--- src/rtl/square_wave_freq_meter_if.sv ---
`default_nettype none
// ============================================================================
// Module   : square_wave_freq_meter_if
// Brief    : Sample-in / measurement-out bundle for the square-wave meter.
// Revision : 1.0
// ============================================================================
interface square_wave_freq_meter_if #(
    parameter int PERIOD_W = 20
);
    logic [7:0]          wave_in;
    logic [PERIOD_W-1:0] period_out;
    logic [2:0]          freq_code;
    logic                meas_valid;
    logic                locked;
    logic                no_signal;
    logic                out_of_range;

    modport master (
        output wave_in,
        input  period_out, freq_code, meas_valid, locked, no_signal, out_of_range
    );

    modport slave (
        input  wave_in,
        output period_out, freq_code, meas_valid, locked, no_signal, out_of_range
    );
endinterface
`default_nettype wire

--- src/rtl/square_wave_freq_meter.sv ---
`default_nettype none
// ============================================================================
// Module   : square_wave_freq_meter
// Brief    : Hysteresis slicer plus averaged rising-edge period meter that
//            classifies the result into the generator's freq_select code.
// Revision : 1.0
// ============================================================================
module square_wave_freq_meter #(
    parameter logic [7:0] HYST_HI     = 8'd192,
    parameter logic [7:0] HYST_LO     = 8'd64,
    parameter int         PERIOD_W    = 20,
    parameter int         AVG_LOG2    = 2,
    parameter int         TIMEOUT_CYC = 200000,
    parameter int         MIN_PERIOD  = 50,
    parameter int         MAX_PERIOD  = 3128
) (
    input  logic                    clk,
    input  logic                    reset,
    square_wave_freq_meter_if.slave bus
);
    localparam int                  c_ACC_W        = PERIOD_W + AVG_LOG2;
    localparam int                  c_NPER_W       = AVG_LOG2 + 1;
    localparam logic [c_NPER_W-1:0] c_NPER_LAST    = c_NPER_W'((1 << AVG_LOG2) - 1);
    localparam logic [PERIOD_W-1:0] c_CNT_MAX      = '1;
    localparam logic [PERIOD_W-1:0] c_TIMEOUT_LAST = PERIOD_W'(TIMEOUT_CYC - 1);

    typedef enum logic [1:0] {
        S_IDLE    = 2'd0,
        S_MEASURE = 2'd1,
        S_REPORT  = 2'd2
    } state_t;

    state_t              r_state;
    state_t              w_next_state;
    logic                w_meas_valid;
    logic                r_lvl;
    logic                r_lvl_d;
    logic                w_rise;
    logic [PERIOD_W-1:0] r_cnt;
    logic [PERIOD_W-1:0] w_period;
    logic [c_ACC_W-1:0]  r_acc;
    logic [c_ACC_W-1:0]  w_acc_sum;
    logic [PERIOD_W-1:0] w_avg;
    logic [c_NPER_W-1:0] r_nper;
    logic                w_close;
    logic                w_timeout;
    logic [2:0]          w_code;
    logic                w_oor;
    logic [PERIOD_W-1:0] r_period_out;
    logic [2:0]          r_freq_code;
    logic                r_oor;
    logic                r_locked;
    logic                r_no_signal;
    logic                r_have_prev;

    assign w_rise    = r_lvl & ~r_lvl_d;
    assign w_period  = (r_cnt == c_CNT_MAX) ? r_cnt : r_cnt + 1'b1;
    assign w_acc_sum = r_acc + c_ACC_W'(w_period);
    assign w_avg     = PERIOD_W'(w_acc_sum >> AVG_LOG2);
    assign w_close   = (r_state == S_MEASURE) && w_rise && (r_nper == c_NPER_LAST);
    // A report cycle is always 1 cycle after a rise, so the counter cannot be near timeout there.
    assign w_timeout = (r_state != S_REPORT) && !w_rise && (r_cnt == c_TIMEOUT_LAST);

    // The report is classified from the closing sum so outputs are valid alongside meas_valid.
    always_comb begin
        w_code = 3'd7;
        if      (w_avg >= PERIOD_W'(1174)) w_code = 3'd0;
        else if (w_avg >= PERIOD_W'(654))  w_code = 3'd1;
        else if (w_avg >= PERIOD_W'(460))  w_code = 3'd2;
        else if (w_avg >= PERIOD_W'(330))  w_code = 3'd3;
        else if (w_avg >= PERIOD_W'(232))  w_code = 3'd4;
        else if (w_avg >= PERIOD_W'(166))  w_code = 3'd5;
        else if (w_avg >= PERIOD_W'(116))  w_code = 3'd6;
        w_oor = (w_avg < PERIOD_W'(MIN_PERIOD)) || (w_avg > PERIOD_W'(MAX_PERIOD));
    end

    always_ff @(posedge clk) begin
        if (!reset) r_state <= S_IDLE;
        else        r_state <= w_next_state;
    end

    always_comb begin
        w_next_state = r_state;
        w_meas_valid = 1'b0;
        case (r_state)
            S_IDLE:    if (w_rise) w_next_state = S_MEASURE;
            S_MEASURE: begin
                if (w_close)        w_next_state = S_REPORT;
                else if (w_timeout) w_next_state = S_IDLE;
            end
            S_REPORT: begin
                w_meas_valid = 1'b1;
                w_next_state = S_MEASURE;
            end
            default:   w_next_state = S_IDLE;
        endcase
    end

    always_ff @(posedge clk) begin
        if (!reset) begin
            r_lvl        <= 1'b0;
            r_lvl_d      <= 1'b0;
            r_cnt        <= '0;
            r_acc        <= '0;
            r_nper       <= '0;
            r_period_out <= '0;
            r_freq_code  <= '0;
            r_oor        <= 1'b0;
            r_locked     <= 1'b0;
            r_no_signal  <= 1'b0;
            r_have_prev  <= 1'b0;
        end else begin
            if (bus.wave_in >= HYST_HI)      r_lvl <= 1'b1;
            else if (bus.wave_in <= HYST_LO) r_lvl <= 1'b0;
            r_lvl_d <= r_lvl;

            if (w_rise || w_timeout)   r_cnt <= '0;
            else if (r_cnt != c_CNT_MAX) r_cnt <= r_cnt + 1'b1;

            if (w_rise) r_no_signal <= 1'b0;

            if (w_rise && r_state == S_IDLE) begin
                r_acc  <= '0;
                r_nper <= '0;
            end else if (w_close) begin
                r_acc        <= '0;
                r_nper       <= '0;
                r_period_out <= w_avg;
                r_freq_code  <= w_code;
                r_oor        <= w_oor;
                r_locked     <= r_have_prev && !r_oor && !w_oor && (w_code == r_freq_code);
                r_have_prev  <= 1'b1;
            end else if (w_rise && r_state == S_MEASURE) begin
                r_acc  <= w_acc_sum;
                r_nper <= r_nper + c_NPER_W'(1);
            end

            if (w_timeout) begin
                r_no_signal <= 1'b1;
                r_locked    <= 1'b0;
                r_have_prev <= 1'b0;
            end
        end
    end

    assign bus.period_out   = r_period_out;
    assign bus.freq_code    = r_freq_code;
    assign bus.meas_valid   = w_meas_valid;
    assign bus.locked       = r_locked;
    assign bus.no_signal    = r_no_signal;
    assign bus.out_of_range = r_oor;
endmodule
`default_nettype wire

--- src/flat_wrapper.sv ---
// flat-port wrapper written by rule: the top's interface ports become plain ports
module square_wave_freq_meter_flat 
#(
    parameter logic [7:0] HYST_HI     = 8'd192,
    parameter logic [7:0] HYST_LO     = 8'd64,
    parameter int         PERIOD_W    = 20,
    parameter int         AVG_LOG2    = 2,
    parameter int         TIMEOUT_CYC = 200000,
    parameter int         MIN_PERIOD  = 50,
    parameter int         MAX_PERIOD  = 3128
)
  (clk, reset, bus_wave_in, bus_period_out, bus_freq_code, bus_meas_valid, bus_locked, bus_no_signal, bus_out_of_range);
  square_wave_freq_meter_if #(.PERIOD_W(PERIOD_W)) bus_i ();
  input  logic clk;
  input  logic reset;
  input wire logic [$bits(bus_i.wave_in)-1:0] bus_wave_in;
  output wire logic [$bits(bus_i.period_out)-1:0] bus_period_out;
  output wire logic [$bits(bus_i.freq_code)-1:0] bus_freq_code;
  output wire logic [$bits(bus_i.meas_valid)-1:0] bus_meas_valid;
  output wire logic [$bits(bus_i.locked)-1:0] bus_locked;
  output wire logic [$bits(bus_i.no_signal)-1:0] bus_no_signal;
  output wire logic [$bits(bus_i.out_of_range)-1:0] bus_out_of_range;
  assign bus_i.wave_in = bus_wave_in;
  assign bus_period_out = bus_i.period_out;
  assign bus_freq_code = bus_i.freq_code;
  assign bus_meas_valid = bus_i.meas_valid;
  assign bus_locked = bus_i.locked;
  assign bus_no_signal = bus_i.no_signal;
  assign bus_out_of_range = bus_i.out_of_range;
  square_wave_freq_meter #(.HYST_HI(HYST_HI), .HYST_LO(HYST_LO), .PERIOD_W(PERIOD_W), .AVG_LOG2(AVG_LOG2), .TIMEOUT_CYC(TIMEOUT_CYC), .MIN_PERIOD(MIN_PERIOD), .MAX_PERIOD(MAX_PERIOD)) u_core (.clk(clk), .reset(reset), .bus(bus_i));
endmodule
--- config.mk ---
export PLATFORM = ihp-sg13g2
export DESIGN_NAME = square_wave_freq_meter_flat
export DESIGN_NICKNAME = d
export VERILOG_FILES = /design/src/rtl/square_wave_freq_meter_if.sv /design/src/rtl/square_wave_freq_meter.sv /design/src/flat_wrapper.sv
export SDC_FILE = /design/constraint.sdc
export NUM_CORES = 1
export LEC_CHECK = 0
export BUFFER_PORTS_ARGS = -buffer_cell sg13g2_buf_2
export CORE_UTILIZATION = 55
export DETAILED_ROUTE_END_ITERATION = 10
export PLACE_DENSITY = 0.84
export SYNTH_ARGS = -nofsm -noshare
export SYNTH_HDL_FRONTEND = slang
export SYNTH_SLANG_ARGS = --single-unit
--- constraint.sdc ---
create_clock -name clk -period 3 [get_ports clk]
set_clock_uncertainty 0.15 [all_clocks]
set_input_delay 0.45 -clock clk [delete_from_list [all_inputs] [get_ports clk]]
set_output_delay 0.45 -clock clk [all_outputs]
set_load 0.1 [all_outputs]
==> impl_metrics.json, run 1 <==
{
  "path_common_cell": "o21ai_1",
  "fp.coreArea_mm2": 0.0210,
  "violations": "max-fanout violations, negative setup slack",
  "drive_gt1_share_pct": 13.0,
  "ys_seq_elements": 76,
  "die_area_mm2": 0.0329,
  "ios": 37,
  "cts_max_level": 4,
  "finalWeightedCongestion": 0.490,
  "wl_per_cell_um": 24.8,
  "synth_warnings": 1,
  "max_cap_viol_count": 0,
  "area.growth.synth_to_final_pct": 20.9,
  "synth_area_mm2": 0.0118,
  "multi_input_area_mm2": 0.00707,
  "portBuffers": 36,
  "cts.sinks": 76,
  "die_x_um": 181,
  "ant_nets": 0,
  "crit_type": "flop to flop",
  "synth_top_cell_area_share_pct": 31.6,
  "cp_slowest_stage_delay_ns": 0.23,
  "rows": 38,
  "pwr_density_cell_mw_per_mm2": 185,
  "synthCells": 877,
  "fin_crit_sh_pct": 101,
  "layout.cells.non_filler": 1116,
  "grt_max_degree": 17,
  "dpl-instance-area_mm2": 0.0128,
  "antenna_found_initial": 0,
  "worst_slew_pin_slew_ns": 0.459,
  "worst-path-buf-inv": 6,
  "rsz0062_at_grt": "yes",
  "clk_latency_ns": 0.30,
  "worstHoldPathCells": 1,
  "finalMaxSlewViolations": 0,
  "grt_overflow": 0,
  "groute.usage.overall_pct": 10.7,
  "synth_cell_type_count": 40,
  "synth_top_cells_by_area": "dfrbpq_1, nor2_1, xnor2_1",
  "routed_wl_um": 27700,
  "worstHoldPathType": "flop to flop",
  "path_max_fanout": 6,
  "n_tap_cell": 0,
  "crit_arrival_ns": 3.06,
  "drtIter0Drc": 770,
  "status": "finished with violations",
  "drv_fanout": 1,
  "cts_buffers": 17,
  "r2r_cells": 20,
  "period_minus_slack_ns": 3.04,
  "syn_area_per_cell_um2": 13.4,
  "synth_seq_area_share_pct": 31.6,
  "leakage_nw": 507,
  "crit_chain": "nand4_1, buf_4, buf_4, nor4_2, buf_2, buf_1, mux2_1, a221oi_1, a21oi_2, a21oi_2, o21ai_1, nor3_2, buf_2, or4_1, o21ai_1, or4_1, nor3_2, buf_8, nand2_1, o21ai_1",
  "hold_viol_final": 0,
  "finalSetupViolCount": 4,
  "timing.setup.tns_ns": -0.145,
  "drc": 0,
  "fillers": 1014,
  "grt_pass1_wl_um": 41800,
  "clk_path_buf_depth": 2,
  "fin_ws_ns": -0.0417,
  "fin_area_mm2": 0.0142,
  "cts.clk_slew.worst_paths_ns": 0.03,
  "critical-path-top-delay-family": "simple AND/OR/NAND/NOR gates",
  "drt_pass1_iterations": 6,
  "via_per_inst": 6.47,
  "max_freq_mhz": 329,
  "peakVddDrop_uv": 4270,
  "initial_core_util_pct": 56.2,
  "root_buffer": "buf_8",
  "final_nets": 1124,
  "seqCellArea_mm2": 0.00373,
  "startpoint_type": "flop",
  "totalPowerFinal_mw": 2.63,
  "cp.depth": 20,
  "synth_top_cell_by_area": "dfrbpq_1",
  "antenna_cells": 0,
  "cts_tree": "built",
  "die_y_um": 181,
  "end_kind": "flop",
  "crit_slowest_cell": "or4_1",
  "post-dp-hpwl_um": 20200,
  "dp_cells": 1049,
  "required_ns": 3.02,
  "vias": 7225,
  "grt_pass1_vias": 6568,
  "dp_slack_ns": -0.139,
  "max-slew-margin-rel_pct": 81.7
}
timing repair:
item                       in CTS  in global routing
pin swaps                       9                 59
resized for setup               5                 50
hold buffers                    0                  0
gates cloned                    0                  0
setup buffers                  10                 37
setup endpoints to repair       5                 12
power by group:
part | total, mW | switching, mW | internal, mW
sequential | 1.38 | 0.00395 | 1.38
clock | 1.17 | 0.364 | 0.801
combinational | 0.0775 | 0.0530 | 0.0243
total | 2.63 | 0.421 | 2.21
metal layers:
layer | part of all wire (%) | GRT usage (%) | wire length, um | vias to the layer above
Metal1 | - | - | - | 3499
Metal2 | 51 | 29.8 | 14100 | 3189
Metal3 | 37 | 14.2 | 10200 | 530
Metal4 | 12 | 0.847 | 3240 | 7
Metal5 | 0.24 | 0 | 67 | -
flip-flops by register name, summed over array words and instances, names as in the netlist:
| signal | flops |
|---|---|
| u_core.bus.no_signal | 1 |
| u_core.r_have_prev | 1 |
| u_core.r_lvl | 1 |
| u_core.r_nper | 3 |
| u_core.r_state | 2 |
| u_core.bus.locked | 1 |
| u_core.bus.period_out | 20 |
| u_core.r_lvl_d | 1 |
| u_core.bus.out_of_range | 1 |
| u_core.r_acc | 22 |
| u_core.bus.freq_code | 3 |
| u_core.r_cnt | 20 |
synth_stat cells (all sizes together):
master and count:
nor2 135, buf 86, dfrbpq 76, a21oi 74, nand2 67, xnor2 51
nor3 46, o21ai 43, inv 32, nand3 27, nand4 27, nor4 25
a21o 23, a221oi 23, nor2b 21, and2 20, nand2b 13, xor2 13
or4 11, and3 10, mux2 10, nand3b 10, or2 10, a22oi 9
and4 9, or3 5, tiehi 1
cells by family after synthesis:
group,count (synthesis),share of synthesized area [%]
AOI/OAI and AO/OA,172,15.3
buffers and inverters,118,9.48
other,1,0.0617
muxes,10,1.57
and+or+nand+nor,436,34.1
xor gates and xnor gates,64,7.89
DFF,76,31.6
worst paths after layout:
| check | start | end | slack (ns) |
|---|---|---|---|
| max reg2reg | u_core.r_cnt[0]$_SDFFE_PP0P_ | u_core.bus.locked$_SDFFE_PP0P_ | -0.04 |
| min | u_core.r_nper[2]$_SDFFE_PP0P_ | u_core.r_nper[2]$_SDFFE_PP0P_ | 0.14 |
| max | u_core.r_cnt[0]$_SDFFE_PP0P_ | u_core.bus.locked$_SDFFE_PP0P_ | -0.04 |
| min reg2reg | u_core.r_nper[2]$_SDFFE_PP0P_ | u_core.r_nper[2]$_SDFFE_PP0P_ | 0.14 |
metrics by stage:
stage          util, %  hold WS (ns)
2_1_floorplan        -         0.119
3_3_place_gp      61.2         0.129
3_5_place_dp      61.2         0.136
4_1_cts           65.6         0.145
5_1_grt           67.9         0.151
6_report          67.9         0.143
final cells by class:
class	count	area share, %
Multi-Input combinational cell	682	49.7
Tie cell	76	3.88
Sequential cell	76	26.2
Clock buffer	17	5.27
Clock inverter	4	0.153
Timing Repair Buffer	229	13.6
Inverter	32	1.25
cell usage in the layout (no fill, tap or decap), types with 7 or more instances in the layout:
| master | n |
|---|---|
| xnor2_1 | 51 |
| buf_16 | 16 |
| nand3_1 | 27 |
| nand2b_1 | 13 |
| a21oi_1 | 64 |
| buf_2 | 66 |
| nor3_2 | 9 |
| or4_1 | 10 |
| o21ai_1 | 43 |
| and2_1 | 19 |
| buf_1 | 149 |
| mux2_1 | 8 |
| nor2_1 | 131 |
| inv_1 | 34 |
| nor2b_1 | 21 |
| a21oi_2 | 10 |
| nor4_1 | 13 |
| nand3b_1 | 10 |
| nor3_1 | 37 |
| a21o_1 | 23 |
| tiehi | 76 |
| nand2_1 | 63 |
| dfrbpq_1 | 74 |
| buf_8 | 7 |
| xor2_1 | 13 |
| a221oi_1 | 23 |
| or2_1 | 10 |
| and3_1 | 10 |
| and4_1 | 8 |
| a22oi_1 | 9 |
| nand4_1 | 27 |
| buf_4 | 8 |
| nor4_2 | 12 |
Power figures use the tool's default switching activity.
==> inputs of run 2 (changes only) <==
Settings changed: CORE_MARGIN from default to 25, CTS_BUF_LIST from default to sg13g2_buf_8.
==> impl_metrics.json, run 2 (synthesis gave the netlist of run 1 again) <==
{
  "cp-startpoint": "u_core.r_cnt[3]$_SDFFE_PP0P_",
  "metal2_length_um": 13400,
  "clk_path_buf_depth": 2,
  "grt_overflow": 0,
  "hold_buffers": 0,
  "worst_hold_slack_ns": 0.143,
  "cts_tree": "built",
  "ios": 37,
  "cts_max_level": 4,
  "crit_slowest_cell": "nor4_2",
  "worst_slew_pin_slew_ns": 0.438,
  "initial_core_util_pct": 56.3,
  "metal3_length_um": 10400,
  "cts_buffers": 17,
  "path_max_fanout": 8,
  "top_register": "u_core.r_acc",
  "cts.sinks": 76,
  "via_per_inst": 6.30,
  "die_y_um": 196,
  "die_x_um": 196,
  "finalSetupViolCount": 2,
  "wl_per_cell_um": 23.7,
  "r2r_cells": 18,
  "post-dp-hpwl_um": 19800,
  "drc": 0,
  "root_buffer": "buf_8",
  "required_ns": 2.95,
  "crit_type": "flop to flop",
  "status": "finished with violations",
  "fillers": 1072,
  "largest_reg_flops": 22,
  "multi_input_area_mm2": 0.00703,
  "r2r_slack_ns": -0.02,
  "startpoint_type": "flop",
  "final_nets": 1088,
  "routed_wl_um": 25600,
  "grt_pass1_wl_um": 40300,
  "grt_max_degree": 17,
  "final_common_cell": "nor2_1",
  "drive_gt1_share_pct": 11.9,
  "finalWeightedCongestion": 0.501,
  "leakage_nw": 528,
  "fin_crit_sh_pct": 101,
  "seqCellArea_mm2": 0.00373,
  "hold_viol_final": 0,
  "max-slew-margin-rel_pct": 82.5,
  "cp_slowest_stage_delay_ns": 0.25,
  "antenna_cells": 0,
  "cts.clk_slew.worst_paths_ns": 0.03,
  "peakVddDrop_uv": 2810,
  "fin_ws_ns": -0.0154,
  "critPathCapture": "u_core.bus.out_of_range$_SDFFE_PN0P_",
  "max_cap_viol_count": 0,
  "drt_pass1_iterations": 5,
  "antenna_found_initial": 0,
  "clk_latency_ns": 0.23,
  "finalMaxSlewViolations": 0,
  "crit_chain": "nand4_1, buf_8, buf_16, nor3_2, buf_2, buf_8, nand4_1, xor2_1, and2_1, nor4_2, nor4_2, buf_1, nor2_1, o21ai_1, or4_1, nor3_2, buf_1, a21oi_2",
  "fp.coreArea_mm2": 0.0209,
  "drtIter0Drc": 515,
  "holdCritStartpoint": "u_core.r_nper[2]$_SDFFE_PP0P_",
  "timing.setup.tns_ns": -0.0267,
  "period_minus_slack_ns": 3.02,
  "wl_metal4_um": 1750,
  "r2r_start": "u_core.r_cnt[3]$_SDFFE_PP0P_",
  "pwr_density_cell_mw_per_mm2": 160,
  "ant_nets": 0,
  "rr_endpoint": "u_core.bus.out_of_range$_SDFFE_PN0P_",
  "groute.usage.overall_pct": 8.70,
  "drv_fanout": 1,
  "vias": 6804,
  "worstHoldPathType": "flop to flop",
  "violations": "max-fanout violations, negative setup slack",
  "die_area_mm2": 0.0385,
  "rsz0062_at_grt": "yes",
  "area.growth.synth_to_final_pct": 14.9,
  "portBuffers": 36,
  "rows": 38,
  "max_freq_mhz": 332,
  "crit_arrival_ns": 2.97,
  "dp_slack_ns": -0.0927,
  "grt_pass1_vias": 6430,
  "mostFrequentLayoutCells": "nor2_1, buf_1, tiehi",
  "n_tap_cell": 0,
  "end_kind": "flop"
}
-- run 2: worst min-delay path by stage --
stage                               endpoint  slack, ns  depth (start not counted)
6_report       u_core.r_nper[2]$_SDFFE_PP0P_       0.14                          1
2_1_floorplan  u_core.r_nper[2]$_SDFFE_PP0P_       0.12                          1
3_5_place_dp   u_core.r_nper[2]$_SDFFE_PP0P_       0.13                          1
3_3_place_gp   u_core.r_nper[2]$_SDFFE_PP0P_       0.13                          1
4_1_cts        u_core.r_nper[2]$_SDFFE_PP0P_       0.14                          1
5_1_grt        u_core.r_nper[2]$_SDFFE_PP0P_       0.16                          1
-- run 2: cell type report --
class | instances | area share [%]
Tie cell | 76 | 4.08
Sequential cell | 76 | 27.6
Clock buffer | 17 | 2.97
Timing Repair Buffer | 193 | 11.9
Inverter | 32 | 1.31
Clock inverter | 4 | 0.161
Multi-Input combinational cell | 682 | 52.0
-- run 2: per-layer routing --
layer | global-route usage [%] | vias to the layer above | part of all wire, %
Metal1 | - | 3422 | -
Metal2 | 22.9 | 3068 | 52
Metal3 | 12.8 | 311 | 41
Metal4 | 0.251 | 3 | 6.8
Metal5 | 0 | - | 0.063
-- run 2: metrics by stage --
step / utilization, % / power [mW] / cell area [um2] / cells
global placement: 60.4 / 1.47 / 12600 / 1023
finish: 64.7 / 2.17 / 13500 / 1080
global route: 64.7 / 2.21 / 13500 / 1080
CTS: 63.3 / 2.17 / 13200 / 1060
detailed placement: 60.4 / 1.47 / 12600 / 1023
floorplan: - / 1.46 / 12300 / 952
-- run 2: what timing repair did --
| action | 4_1_cts | 5_1_grt |
|---|---|---|
| gates resized for setup | 11 | 29 |
| pin swaps | 12 | 21 |
| setup buffers | 16 | 20 |
| setup endpoints to repair | 5 | 12 |
-- run 2: worst max-delay path: cells and delay by family, from the launching register on --
kind	cells	cell delay (ns)
DFF	1	0.19
xor gates and xnor gates	1	0.16
and+or+nand+nor	9	1.56
AOI/OAI and AO/OA	2	0.17
buffers and inverters	6	0.65
-- run 2: power by group --
group | internal [mW] | total [mW] | switching, mW
registers | 1.38 | 1.39 | 0.00454
clock network | 0.416 | 0.707 | 0.291
logic | 0.0227 | 0.0733 | 0.0505
